--- src/rtl/gcn_pkg.sv ---
// Shared GCN datapath types: FSM state encoding,
// default widths and the product/accumulator row type.
package gcn_pkg;

  localparam int DEF_FEATURE_ROWS   = 6;
  localparam int DEF_WEIGHT_COLS    = 3;
  localparam int DEF_DOT_PROD_WIDTH = 16;
  localparam int DEF_COO_WIDTH      = 3;

  typedef enum logic [2:0] {
    IDLE,
    ACCUM,
    DRAIN,
    EMIT,
    DONE
  } state_t;

  typedef logic [0:DEF_WEIGHT_COLS-1][DEF_DOT_PROD_WIDTH-1:0] row_t;

endpackage

--- src/rtl/adj_acc_bank.sv ---
// Row register bank: sync clear, one row write port,
// two combinational row read ports (accumulate, emit).
module adj_acc_bank #(
  parameter int ROWS = 6,
  parameter int COLS = 3,
  parameter int DW   = 16,
  parameter int IW   = 3
) (
  input  logic                         clk,
  input  logic                         rst_n,
  input  logic                         clr,
  input  logic                         wr_en,
  input  logic [IW-1:0]                wr_idx,
  input  logic [0:COLS-1][DW-1:0]      wr_row,
  input  logic [IW-1:0]                rd_a_idx,
  output logic [0:COLS-1][DW-1:0]      rd_a_row,
  input  logic [IW-1:0]                rd_b_idx,
  output logic [0:COLS-1][DW-1:0]      rd_b_row
);

  logic [0:COLS-1][DW-1:0] mem [0:ROWS-1];

  always_ff @(posedge clk or negedge rst_n) begin
    if (!rst_n) begin
      for (int i = 0; i < ROWS; i++)
        mem[i] <= '0;
    end else if (clr) begin
      for (int i = 0; i < ROWS; i++)
        mem[i] <= '0;
    end else if (wr_en) begin
      mem[wr_idx] <= wr_row;
    end
  end

  assign rd_a_row = mem[rd_a_idx];
  assign rd_b_row = mem[rd_b_idx];

endmodule

--- src/rtl/fm_wm_adj_accum.sv ---
// Edge aggregation: acc[dst] += fm_wm[src] per pair, then
// streams acc rows 0..N-1 out under valid/ready.
// Ports: start/edge_valid/src_row/dst_row/edge_ready/
// edges_done in; fm_wm_read_row/fm_wm_row_in to product
// memory (row data follows the registered address);
// out_valid/out_row_idx/out_row/out_ready, done, idx_err.
module fm_wm_adj_accum
  import gcn_pkg::*;
#(
  parameter int FEATURE_ROWS   = DEF_FEATURE_ROWS,
  parameter int WEIGHT_COLS    = DEF_WEIGHT_COLS,
  parameter int DOT_PROD_WIDTH = DEF_DOT_PROD_WIDTH,
  parameter int COO_WIDTH      = DEF_COO_WIDTH,
  parameter int FEATURE_WIDTH  = $clog2(FEATURE_ROWS)
) (
  input  logic                     clk,
  input  logic                     reset,
  input  logic                     start,
  input  logic                     edge_valid,
  input  logic [FEATURE_WIDTH-1:0] src_row,
  input  logic [COO_WIDTH-1:0]     dst_row,
  output logic                     edge_ready,
  input  logic                     edges_done,
  output logic [FEATURE_WIDTH-1:0] fm_wm_read_row,
  input  logic [0:WEIGHT_COLS-1][DOT_PROD_WIDTH-1:0]
                                   fm_wm_row_in,
  output logic                     out_valid,
  output logic [FEATURE_WIDTH-1:0] out_row_idx,
  output logic [0:WEIGHT_COLS-1][DOT_PROD_WIDTH-1:0]
                                   out_row,
  input  logic                     out_ready,
  output logic                     done,
  output logic                     idx_err
);

  localparam logic [FEATURE_WIDTH-1:0] LAST =
    FEATURE_WIDTH'(FEATURE_ROWS - 1);

  typedef logic [0:WEIGHT_COLS-1][DOT_PROD_WIDTH-1:0] prow_t;

  state_t                   state, state_nxt;
  logic                     s1_valid;
  logic [FEATURE_WIDTH-1:0] s1_src;
  logic [FEATURE_WIDTH-1:0] s1_dst;
  logic [FEATURE_WIDTH-1:0] ptr;
  logic                     err_q;
  logic                     accept;
  logic                     bad;
  logic                     kick;
  prow_t                    acc_row;
  prow_t                    sum_row;
  prow_t                    emit_row;

  assign accept = edge_valid && edge_ready;
  assign bad    = (int'(src_row) >= FEATURE_ROWS)
               || (int'(dst_row) >= FEATURE_ROWS);
  assign kick   = start
               && ((state == IDLE) || (state == DONE));

  always_comb begin
    state_nxt  = state;
    edge_ready = 1'b0;
    out_valid  = 1'b0;
    done       = 1'b0;
    unique case (state)
      IDLE: begin
        if (start) state_nxt = ACCUM;
      end
      ACCUM: begin
        edge_ready = 1'b1;
        // A pair accepted alongside edges_done is
        // processed first; leave on the next cycle.
        if (edges_done && !edge_valid)
          state_nxt = DRAIN;
      end
      DRAIN: begin
        if (!s1_valid) state_nxt = EMIT;
      end
      EMIT: begin
        out_valid = 1'b1;
        if (out_ready && (ptr == LAST))
          state_nxt = DONE;
      end
      DONE: begin
        done = 1'b1;
        if (start) state_nxt = ACCUM;
      end
      default: state_nxt = IDLE;
    endcase
  end

  always_ff @(posedge clk or negedge reset) begin
    if (!reset) begin
      state    <= IDLE;
      s1_valid <= 1'b0;
      s1_src   <= '0;
      s1_dst   <= '0;
      ptr      <= '0;
      err_q    <= 1'b0;
    end else begin
      state    <= state_nxt;
      s1_valid <= accept && !bad;
      if (accept && !bad) begin
        s1_src <= FEATURE_WIDTH'(src_row);
        s1_dst <= FEATURE_WIDTH'(dst_row);
      end
      if (kick)
        err_q <= 1'b0;
      else if (accept && bad)
        err_q <= 1'b1;
      if (kick)
        ptr <= '0;
      else if ((state == EMIT) && out_ready)
        ptr <= (ptr == LAST) ? '0 : ptr + 1'b1;
    end
  end

  // Bank row is read after the previous write edge,
  // so same-dst pairs back to back chain correctly.
  always_comb begin
    sum_row = '0;
    for (int c = 0; c < WEIGHT_COLS; c++)
      sum_row[c] = acc_row[c] + fm_wm_row_in[c];
  end

  adj_acc_bank #(
    .ROWS (FEATURE_ROWS),
    .COLS (WEIGHT_COLS),
    .DW   (DOT_PROD_WIDTH),
    .IW   (FEATURE_WIDTH)
  ) u_bank (
    .clk      (clk),
    .rst_n    (reset),
    .clr      (kick),
    .wr_en    (s1_valid),
    .wr_idx   (s1_dst),
    .wr_row   (sum_row),
    .rd_a_idx (s1_dst),
    .rd_a_row (acc_row),
    .rd_b_idx (ptr),
    .rd_b_row (emit_row)
  );

  assign fm_wm_read_row = s1_src;
  assign out_row_idx    = ptr;
  assign out_row        = out_valid ? emit_row : '0;
  assign idx_err        = err_q;

endmodule
--- config.mk ---
export PLATFORM = ihp-sg13g2
export DESIGN_NAME = fm_wm_adj_accum
export DESIGN_NICKNAME = d
export VERILOG_FILES = /design/src/rtl/gcn_pkg.sv /design/src/rtl/adj_acc_bank.sv /design/src/rtl/fm_wm_adj_accum.sv
export SDC_FILE = /design/constraint.sdc
export NUM_CORES = 1
export LEC_CHECK = 0
export BUFFER_PORTS_ARGS = -buffer_cell sg13g2_buf_2
export CAP_MARGIN = 20
export CORE_MARGIN = 35
export CORE_UTILIZATION = 62
export DETAILED_ROUTE_END_ITERATION = 10
export GPL_ROUTABILITY_DRIVEN = 0
export GPL_TIMING_DRIVEN = 0
export PLACE_DENSITY = 0.82
export SLEW_MARGIN = 15
export SYNTH_ARGS = -nofsm -noshare
export SYNTH_HDL_FRONTEND = slang
export SYNTH_SLANG_ARGS = --single-unit
export TNS_END_PERCENT = 30
--- constraint.sdc ---
create_clock -name clk -period 3.5 [get_ports clk]
set_input_delay 0.525 -clock clk [delete_from_list [all_inputs] [get_ports clk]]
set_output_delay 0.525 -clock clk [all_outputs]
set_load 0.03 [all_outputs]
==> summary.md, run 1 <==
| Metric | Value |
|---|---|
| Status | complete, no violations |
| Worst hold path class | reg2reg |
| Register-to-register setup slack | 90 ps |
| Final setup vio count | 0 |
| Share of cells above drive strength 1 | 0.1157 |
| Final Net Count | 2549 |
| RR Startpoint | s1_dst[1] |
| TritonCTS clock tree | built |
| # diodes | 0 |
| Max-slew violations | 0 |
| Clock Sinks | 302 |
| Worst-path clk slew | 30 ps |
| Starting Density | 0.6310 |
| Rows | approximately 60 |
| CTS Hold Bufs | 0 |
| Worst clock skew | 9.262 ps |
| Count leader, synth | nand2_1 |
| Largest net degree at the start of global routing | 9 |
| TritonCTS Buffers | 47 |
| Worst skew pair latency | 310 ps |
| Post-synth top area cell | dfrbpq_1 |
| IO Count | 118 |
| Fmax achieved | 293.5 MHz |
| Max-cap violations | 0 |
| Period utilization | 0.9734 |
| Max VDD drop | a little under 0.01 V |
| Pre-CTS setup slack | -2128 ps |
| Bufs on Longest Clock Path | 3 |
| Worst flop-to-flop path endpoint | u_bank.mem[44] |
| Total gr overflow | 0 |
| Arrival time at the worst endpoint | 3570 ps |
| Via density | roughly 8 |
| PnR worst setup slack | slightly above 90 ps |
| WL Metal2 | between 40000 and 50000 um |
| Critical path's slowest cell | a221oi_1 |
| Metal3 routed WL | about 44000 um |
| Crit path required time | about 3700 ps |
| Vias after detailed routing | 19570 |
| Cell Pwr Density | between 400 and 500 nW/um2 |
| Net count after synthesis | between 2000 and 2500 |
| Ys flop type | dfrbpq_1 |
| Yosys synthesis warning count | 1 |
| Worst Hold Endpoint | idx_err |
| Max-fanout violation count | 0 |
| Core Area | between 50000 and 60000 um2 |
| Final wirelength | about 110000 um |
| Mapped Cells | 2126 |
| Detailed placement HPWL | just over 80000 um |
| Tapcell count | 0 |
| Worst-path maximum fanout | 8 |
| DRC viols | 0 |
| H-tree Lvls | 3 |
| Port bufs | 105 |
| Post-synthesis sequential area ratio | 0.4341 |
| Flops & latches, synth | approximately 300 |
| Total die area | 92690 um2 |
| Synthesized area | around 34000 um2 |
| Static power due to leakage | 1231 nW |
| Metal4 WL | 16610 um |
| Post-DR wirelength/cell | 42.41 um |
| Dominant cells by area after synthesis | dfrbpq_1 43%, o21ai_1 8.8%, nand2_1 7.7% |
| Post-synth top cells | 361 x nand2_1, 330 x o21ai_1, 302 x dfrbpq_1 |
| Vias in the first global route | 18050 |
| Post-synth top area share | 0.4341 |
| Die height | 304.5 um |
| Fin. Hold Viols | 0 |
| Pwr Total | 0.01762 W |
| Post-layout min period | 3407 ps |
| Clock root buffer | buf_8 |
| DR iter-0 viols | between 2000 and 2500 |
| Slew @ Worst Pin | 632.0 ps |
| CP cell instances | buf_8, buf_2, nor2b_1, buf_2, buf_2, buf_1, a22oi_1, a221oi_1, o21ai_1, nand4_1, buf_2, buf_1, and3_2, a21oi_2, nor2_1, a21oi_2, o21ai_1, a21oi_1, xnor2_1, buf_2, o21ai_1 |
| CP Class | reg2reg |
| CP Launch Type | register |
| Syn_area_per_cell | 16.03 um2 |
| Die width | 304.5 um |
| Reg2reg path depth | 21 |
| Worst Setup End Kind | register |
| Hold Crit Start | idx_err |
| Detail Route Antenna Nets | 0 |
| Slew Limit Headroom | 0.7479 |
| Synth cell types | 41 |
| Initial antenna violation count | 0 |
| Area grow syn2layout | 14.79% |
| Crit path largest cell delay | ~340 ps |
| CP most frequent cell | buf_2 |
| Worst Hold Depth | 2 |
| DRT Pass-1 Iters | 7 |
| First-pass GRT wire length | between 100000 and 150000 um |
| Gr usage total | 0.1415 |
==> critical path, delay by kind of cell, from the launching register on <==
family,cells,cell delay (ps)
buffers and inverters,8,1210
and+or+nand+nor,4,460
DFF,1,210
AOI/OAI and AO/OA,8,1240
xor gates and xnor gates,1,120
==> power breakdown <==
group	switching, W	internal (W)	total [W]
clock network	0.00104	0.00185	0.00289
logic	0.00450	0.00333	0.00783
registers	0.000596	0.00631	0.00691
total	0.00613	0.0115	0.0176
==> area by class of cell <==
class | instances | area (um2)
repair buffers | 317 | 2918
clock buffers | 49 | 2027
clock inverters | 1 | 7.258
inverters | 53 | 290.3
multi-input cells | 1513 | 16650
fillers | 2291 | 14890
plain buffers | 255 | 2429
flip-flops and latches | 302 | 14800
==> stage by stage <==
stage	utilization	cells	TNS, ps	instance area, um2	hold slack, ps
after global placement	0.6487	2231	-248320	35030	278.9
after floorplan	-	2126	0	34080	270.0
after detailed placement	0.6742	2421	-232520	36410	287.9
final	0.7243	2490	0	39120	293.3
after global routing	0.7243	2490	-8.397	39120	309.5
after CTS	0.7176	2483	0	38760	294.9
==> layer usage <==
layer | global-route usage | share of wire | up-vias
Metal4 | 0.04216 | 0.16 | 166
Metal2 | 0.3167 | 0.41 | 9179
Metal1 | - | - | 8426
Metal3 | 0.2167 | 0.42 | 1802
Metal5 | 0.003591 | 0.017 | -
==> kinds of logic after synthesis <==
| group | count (synthesis) | share of synthesized area |
|---|---|---|
| AOI/OAI and AO/OA | 551 | 0.1597 |
| muxes | 164 | 0.1219 |
| and+or+nand+nor | 722 | 0.1737 |
| buffers and inverters | 311 | 0.07822 |
| xor gates and xnor gates | 76 | 0.03237 |
| DFF | 302 | 0.4341 |
==> sequential cells by signal, summed over array words and instances (netlist names) <==
| register | flops |
|---|---|
| u_bank.mem | 288 |
| fm_wm_read_row | 3 |
| out_row_idx | 3 |
| s1_dst | 3 |
| state | 3 |
| idx_err | 1 |
| s1_valid | 1 |
==> worst max-delay path by stage <==
stage	slack [ps]	startpoint	cells past startpoint	endpoint
2_1_floorplan	1000	s1_dst[0]	18	u_bank.mem[111]
3_3_place_gp	-900	reset	1	u_bank.mem[93]
3_5_place_dp	-2130	s1_dst[0]	26	u_bank.mem[271]
4_1_cts	6	s1_dst[0]	28	u_bank.mem[207]
5_1_grt	-5	s1_dst[0]	30	u_bank.mem[47]
6_report	90	s1_dst[1]	21	u_bank.mem[44]
==> layout by cell type (no fill, tap or decap), types with 4 or more instances in the layout <==
master    Yosys  layout
buf_8        18      33
dfrbpq_1    302     301
a21oi_1      56      54
or2_1        11      11
nor3_1       25      25
buf_4         6      19
nand2_1     361     361
nor4_1        5       5
xnor2_1      60      60
and4_1        4       4
inv_1        52      52
nor2_1      117     112
nor2_2        2       7
a21o_1       12      12
a22oi_1     118     118
nand3_1      54      54
buf_16        3      50
and2_1       24      24
nand4_1      11      11
buf_2        28     157
o21ai_1     330     330
mux2_1      105     105
nor2b_1      29      28
nand2b_1     41      41
or4_1         8       8
mux4_1       59      59
a221oi_1     29      29
a21oi_2       5       7
xor2_1       16      16
and3_1       13      12
buf_1       203     362
nand3b_1      5       5
==> what timing repair did <==
item                       4_1_cts  5_1_grt
setup buffers                   12       10
pin swaps                       11       24
hold endpoints to repair         0        0
setup endpoints to repair      263       63
gates resized for setup         58       41
Power figures use the tool's default switching activity.
==> run 2, diff against run 1 <==
--- a/config.mk
+++ b/config.mk
@@ -5,11 +5,11 @@
 export SDC_FILE = /design/constraint.sdc
 export NUM_CORES = 1
 export LEC_CHECK = 0
-export BUFFER_PORTS_ARGS = -buffer_cell sg13g2_buf_2
 export CAP_MARGIN = 20
 export CORE_MARGIN = 35
-export CORE_UTILIZATION = 62
+export CORE_UTILIZATION = 64
 export DETAILED_ROUTE_END_ITERATION = 10
+export DONT_BUFFER_PORTS = 1
 export GPL_ROUTABILITY_DRIVEN = 0
 export GPL_TIMING_DRIVEN = 0
 export PLACE_DENSITY = 0.82
==> run 2 against run 1 <==
Global-route usage decreased by 0.11 points. Critical path type unchanged. Largest power group unchanged. Sequential share of layout area grew 1.3 points. Clock power is essentially flat. Critical path depth is 3 higher.
==> summary.md, run 2 (same netlist as run 1, synthesis figures left out) <==
| Metric | Value |
|---|---|
| Post-layout min period | about 3400 ps |
| Period utilization | 0.9854 |
| Via density | between 8 and 9 |
| Detail Route Antenna Nets | 0 |
| Detailed placement HPWL | 76210 um |
| WHS | 295.6 ps |
| Final Net Count | ~2400 |
| TritonCTS clock tree | built |
| DRT Pass-1 Iters | 5 |
| Starting Density | 0.6522 |
| Max-cap violations | 0 |
| CP Launch Type | register |
| DR iter-0 viols | 2357 |
| Rows | 60 |
| Vias in the first global route | 17150 |
| Slew Limit Headroom | 0.7458 |
| Bufs on Longest Clock Path | 3 |
| Most common cell after layout, fill and taps aside | nand2_1 |
| Area grow syn2layout | 11.11% |
| Gr usage total | 0.1404 |
| IO Count | 118 |
| DRC viols | 0 |
| Worst Hold Depth | 2 |
| Arrival time at the worst endpoint | 3610 ps |
| Max-slew violations | 0 |
| TritonCTS Buffers | 47 |
| Max-fanout violation count | 0 |
| Post-DP Area | 35070 um2 |
| Clock Sinks | 302 |
| Most frequent cells in the layout | 361 x nand2_1, 330 x o21ai_1, 318 x buf_1 |
| Cell Pwr Density | between 400 and 500 nW/um2 |
| Final setup vio count | 0 |
| Fmax achieved | just under 300 MHz |
| Static power due to leakage | 1175 nW |
| Status | complete, no violations |
| CP Class | reg2reg |
| Largest net degree at the start of global routing | 303 |
| Vias after detailed routing | 18770 |
| Worst skew pair latency | 320 ps |
| Core Area | 52250 um2 |
| CTS Hold Bufs | 0 |
| Top reg by flops | u_bank.mem |
| Total gr overflow | 0 |
| WL Metal2 | ~42000 um |
| Fin. Hold Viols | 0 |
| Finished Cell Area | 37870 um2 |
| Max FFs per register | 288 |
| Max VDD drop | 0.01046 V |
| Post-DR wirelength/cell | 43.66 um |
| Final Core Density | 0.7247 |
| Worst clock skew | between 10 and 15 ps |
| Worst-path clk slew | 30 ps |
| Total die area | between 90000 and 100000 um2 |
| Tapcell count | 0 |
| Worst Setup End Kind | register |
| Die height | 300.8 um |
| Die width | between 300 and 400 um |
| Clock root buffer | buf_8 |
| Share of cells above drive strength 1 | 0.07791 |
| Slew @ Worst Pin | 637.4 ps |
| Metal4 WL | roughly 16000 um |
| Initial antenna violation count | 0 |
| # diodes | 0 |
| Worst hold path class | reg2reg |
| Crit path required time | 3660 ps |
| Worst-path maximum fanout | 8 |
| Final wirelength | 102000 um |
| Metal3 routed WL | 43150 um |
| H-tree Lvls | 3 |
| First-pass GRT wire length | 142800 um |
| Reg2reg path depth | 24 |
| Port bufs | 0 |
[run 2: cell types whose count changed in the layout (fill, tap and decap cells not counted), sizes merged]
cell,before,now
buf,621,467
[run 2: final cells by class]
class | count | area (um2)
Fill cell | 2244 | 14390
Clock buffer | 49 | 2027
Sequential cell | 302 | 14800
Multi-Input combinational cell | 1513 | 16670
Clock inverter | 1 | 7.258
Inverter | 53 | 290.3
Timing Repair Buffer | 162 | 1629
Buffer | 256 | 2444
[run 2: metal layers]
layer   GRT usage  up-vias  part of all wire
Metal1          -     8106                 -
Metal2     0.3164     8812              0.41
Metal3     0.2159     1719              0.42
Metal4    0.04134      137              0.16
Metal5   0.001787        -             0.011
[run 2: what timing repair did]
item                                    4_1_cts  5_1_grt
resized for setup                            61       41
endpoints found under the setup margin      261       66
pin swaps                                    13       19
hold endpoints to repair                      0        0
setup buffers                                14       12
[run 2: per-stage QoR]
step / setup TNS (ps) / std cells / total power, W / worst slack, ps
2_1_floorplan: 0 / 2126 / 0.01167 / 995.5
3_3_place_gp: 0 / 2126 / 0.01332 / 268.0
3_5_place_dp: -234850 / 2262 / 0.01384 / -2056
4_1_cts: 0 / 2326 / 0.01688 / 2.526
5_1_grt: -152.6 / 2336 / 0.01792 / -62.17
6_report: 0 / 2336 / 0.01742 / 51.16
[run 2: final timing paths]
check | start | end | slack [ps]
min | u_bank.mem[113] | u_bank.mem[113] | 300
min in group asynchronous | reset | u_bank.mem[197] | 430
max | s1_dst[0] | u_bank.mem[191] | 50
max reg2reg | s1_dst[0] | u_bank.mem[191] | 50
min reg2reg | u_bank.mem[113] | u_bank.mem[113] | 300
max in group asynchronous | reset | u_bank.mem[45] | 2730
[run 2: worst max-delay path: stages, from the launching register on]
cell and delay, ps:
dfrbpq_2 200, buf_16 80, buf_16 70, buf_16 70
buf_16 70, buf_16 70, buf_16 70, buf_16 70
buf_16 80, nand2b_1 70, nand3_1 90, a221oi_1 300
a221oi_1 240, o21ai_1 230, nand4_1 180, buf_2 140
nand4_1 60, nand4_1 110, a221oi_1 140, nor3_2 100
o21ai_1 60, nand3_1 330, xnor2_1 180, buf_2 130
o21ai_1 130
[run 2: where the power goes]
part	total [W]	switching, W	internal, W
Combinational	0.00758	0.00436	0.00322
Sequential	0.00694	0.000634	0.00631
Clock	0.00290	0.00105	0.00185
Total	0.0174	0.00605	0.0114
==> run 3, diff against run 2 <==
--- a/config.mk
+++ b/config.mk
@@ -7,12 +7,12 @@
 export LEC_CHECK = 0
 export CAP_MARGIN = 20
 export CORE_MARGIN = 35
-export CORE_UTILIZATION = 64
+export CORE_UTILIZATION = 65
 export DETAILED_ROUTE_END_ITERATION = 10
 export DONT_BUFFER_PORTS = 1
 export GPL_ROUTABILITY_DRIVEN = 0
 export GPL_TIMING_DRIVEN = 0
-export PLACE_DENSITY = 0.82
+export PLACE_DENSITY = 0.83
 export SLEW_MARGIN = 15
 export SYNTH_ARGS = -nofsm -noshare
 export SYNTH_HDL_FRONTEND = slang
==> constraint.sdc (replaced) <==
create_clock -name clk -period 4.29 [get_ports clk]
set_input_delay 0.6435 -clock clk [delete_from_list [all_inputs] [get_ports clk]]
set_output_delay 0.6435 -clock clk [all_outputs]
set_load 0.03 [all_outputs]
==> run 3 against run 2 <==
Combinational power shrank 22%. Critical endpoint is now u_bank.mem[287]. Utilization rose by 0.56 points. Wire length shrank 1.6%. Via count decreased by 1.8%. Sequential power is 19% lower. Sequential cell count stayed put. Design area shrank 1.7%. Register-to-register slack gained 80 ps.
==> summary.md, run 3 (same netlist as run 1, synthesis figures left out) <==
| Metric | Value |
|---|---|
| H-tree Lvls | 3 |
| WP buf/inv | 13 |
| Register-to-register setup slack | 130 ps |
| Net Sw Power | 0.004806 W |
| Most common cell after layout, fill and taps aside | nand2_1 |
| Die height | 299.0 um |
| Vias after detailed routing | about 18000 |
| Static power due to leakage | between 1000 and 1500 nW |
| Slew @ Worst Pin | 600.2 ps |
| Initial antenna violation count | 0 |
| Critical Path Sink | u_bank.mem[287] |
| Detailed placement HPWL | roughly 76000 um |
| DRC viols | 0 |
| Worst-path maximum fanout | 8 |
| IO Count | 118 |
| CP delay by family, top | buffers and inverters |
| Worst flop-to-flop path endpoint | u_bank.mem[287] |
| Comb power frac | 0.424 |
| Vias in the first global route | 17160 |
| Gr usage total | 0.1412 |
| Largest net degree at the start of global routing | 303 |
| Final Net Count | 2375 |
| Max-fanout violation count | 0 |
| Rows | 59 |
| CP Launch Point | s1_dst[0] |
| Clk pwr share | 0.169 |
| Cell-internal power | 0.009071 W |
| Max-cap violations | 0 |
| Max FFs per register | 288 |
| Period utilization | 0.9701 |
| Unrepaired setup endpoints after global routing | no |
| Max-slew violations | 0 |
| Pwr Total | between 0.01 and 0.015 W |
| DR iter-0 viols | between 2000 and 2500 |
| Post-DR wirelength/cell | 43.33 um |
| Post-layout min period | between 4000 and 5000 ps |
| First-pass GRT wire length | about 140000 um |
| Tapcell count | 0 |
| Total die area | 89390 um2 |
| Share of cells above drive strength 1 | 0.06002 |
| Clock Sinks | 302 |
| Post-DP Area | approximately 35000 um2 |
| CP most frequent cell | buf_4 |
| Final Non-Filler Cells | approximately 2300 |
| Via density | 7.964 |
| # diodes | 0 |
| Switching share of total power | 0.3463 |
| Reg power frac | 0.407 |
| Die width | 299.0 um |
| CTS Hold Bufs | 0 |
| Worst skew pair latency | 310 ps |
| Crit path largest cell delay | 330 ps |
| Crit path required time | 4460 ps |
| Dpl cells | 2262 |
| Clock root buffer | buf_8 |
| Reg2reg path depth | 26 |
| TritonCTS clock tree | built |
| CP Launch Type | register |
| Cell Pwr Density | 373.0 nW/um2 |
| Bufs on Longest Clock Path | 3 |
| CP Class | reg2reg |
| Most frequent cells in the layout | 361 x nand2_1, 330 x o21ai_1, 327 x buf_1 |
| DRT Pass-1 Iters | 7 |
| Worst clock skew | 7.472 ps |
| Port bufs | 0 |
| Starting Density | 0.6689 |
| TritonCTS Buffers | 47 |
| Max VDD drop | approximately 0.040 V |
| Total gr overflow | 0 |
| Critical path's slowest cell | nand3_1 |
| RR Startpoint | s1_dst[0] |
| Fin. Hold Viols | 0 |
| Status | complete, no violations |
| Worst Setup End Kind | register |
| Area grow syn2layout | 9.178% |
| CP Depth | 26 |
| Detail Route Antenna Nets | 0 |
| Worst hold path class | reg2reg |
| Fmax achieved | ~240 MHz |
| Fillers | 2226 |
| Arrival time at the worst endpoint | around 4300 ps |
| Final setup vio count | 0 |
| Finished Cell Area | 37210 um2 |
| Slew Limit Headroom | 0.7606 |
| Final wirelength | 100300 um |
| Top reg by flops | u_bank.mem |
| Worst-path clk slew | around 30 ps |
| Core Area | 50960 um2 |
==> run 3: changes by cell type in the layout (fill, tap and decap cells not counted), moves of 3 or more <==
cell / change
a21oi_1: +3
a21oi_2: -3
buf_1: +9
buf_16: -9
buf_2: -12
buf_4: -4
buf_8: -4
nor2_1: +5
nor2_2: -5
==> run 3: through the flow <==
stage            util  setup slack (ps)  hold WS, ps  setup TNS, ps
2_1_floorplan       -              1786        270.0              0
3_3_place_gp   0.6689              1017        281.2              0
3_5_place_dp   0.6882             -1302        286.4         -80690
4_1_cts        0.7294             48.54        293.4              0
5_1_grt        0.7302             26.67        307.2              0
6_report       0.7302             128.1        295.8              0
==> run 3: routing by layer <==
layer	global-route usage	routed length (um)
Metal5	0.006386	1903
Metal4	0.03930	14990
Metal3	0.2130	42040
Metal2	0.3195	41410
==> run 3: power groups by stage <==
stage                     combinational [W]  sequential [W]  clock (W)
final                               0.00588         0.00565    0.00235
after global routing                0.00616         0.00571    0.00242
after CTS                           0.00570         0.00563    0.00232
after detailed placement            0.00562         0.00565          0
after global placement              0.00525         0.00560          0
after floorplan                     0.00402         0.00550          0
==> run 3: how the worst min path moves through the flow <==
stage               startpoint         endpoint  slack (ps)  depth (start not counted)
2_1_floorplan  u_bank.mem[209]  u_bank.mem[209]         270                          2
3_3_place_gp   u_bank.mem[217]  u_bank.mem[217]         280                          2
3_5_place_dp   u_bank.mem[277]  u_bank.mem[277]         290                          2
4_1_cts        u_bank.mem[277]  u_bank.mem[277]         290                          2
5_1_grt         u_bank.mem[83]   u_bank.mem[83]         310                          2
6_report       u_bank.mem[274]  u_bank.mem[274]         300                          2
==> run 3: worst reg2reg max path, delay by kind of cell (launching register included) <==
family,cells,stage delay (ps)
AOI/OAI and AO/OA,6,780
xor gates and xnor gates,1,200
buffers and inverters,13,1800
DFF,1,200
and+or+nand+nor,6,1050
==> run 3: layout make-up <==
type / count / area, um2 / area share
Buffer: 258 / 2386 / 0.06412
Multi-Input combinational cell: 1513 / 16620 / 0.4467
Timing Repair Buffer: 140 / 1083 / 0.02911
Inverter: 53 / 290.3 / 0.007802
Clock buffer: 49 / 2027 / 0.05447
Sequential cell: 302 / 14790 / 0.3976
Clock inverter: 1 / 7.258 / 0.0001950
==> run 3: timing repair <==
action / in CTS / in global routing
hold endpoints to repair: 0 / 0
setup buffers: 2 / 2
resized for setup: 15 / 8
pin swaps: 3 / 4
setup endpoints to repair: 122 / 36
cloned: 0 / 0
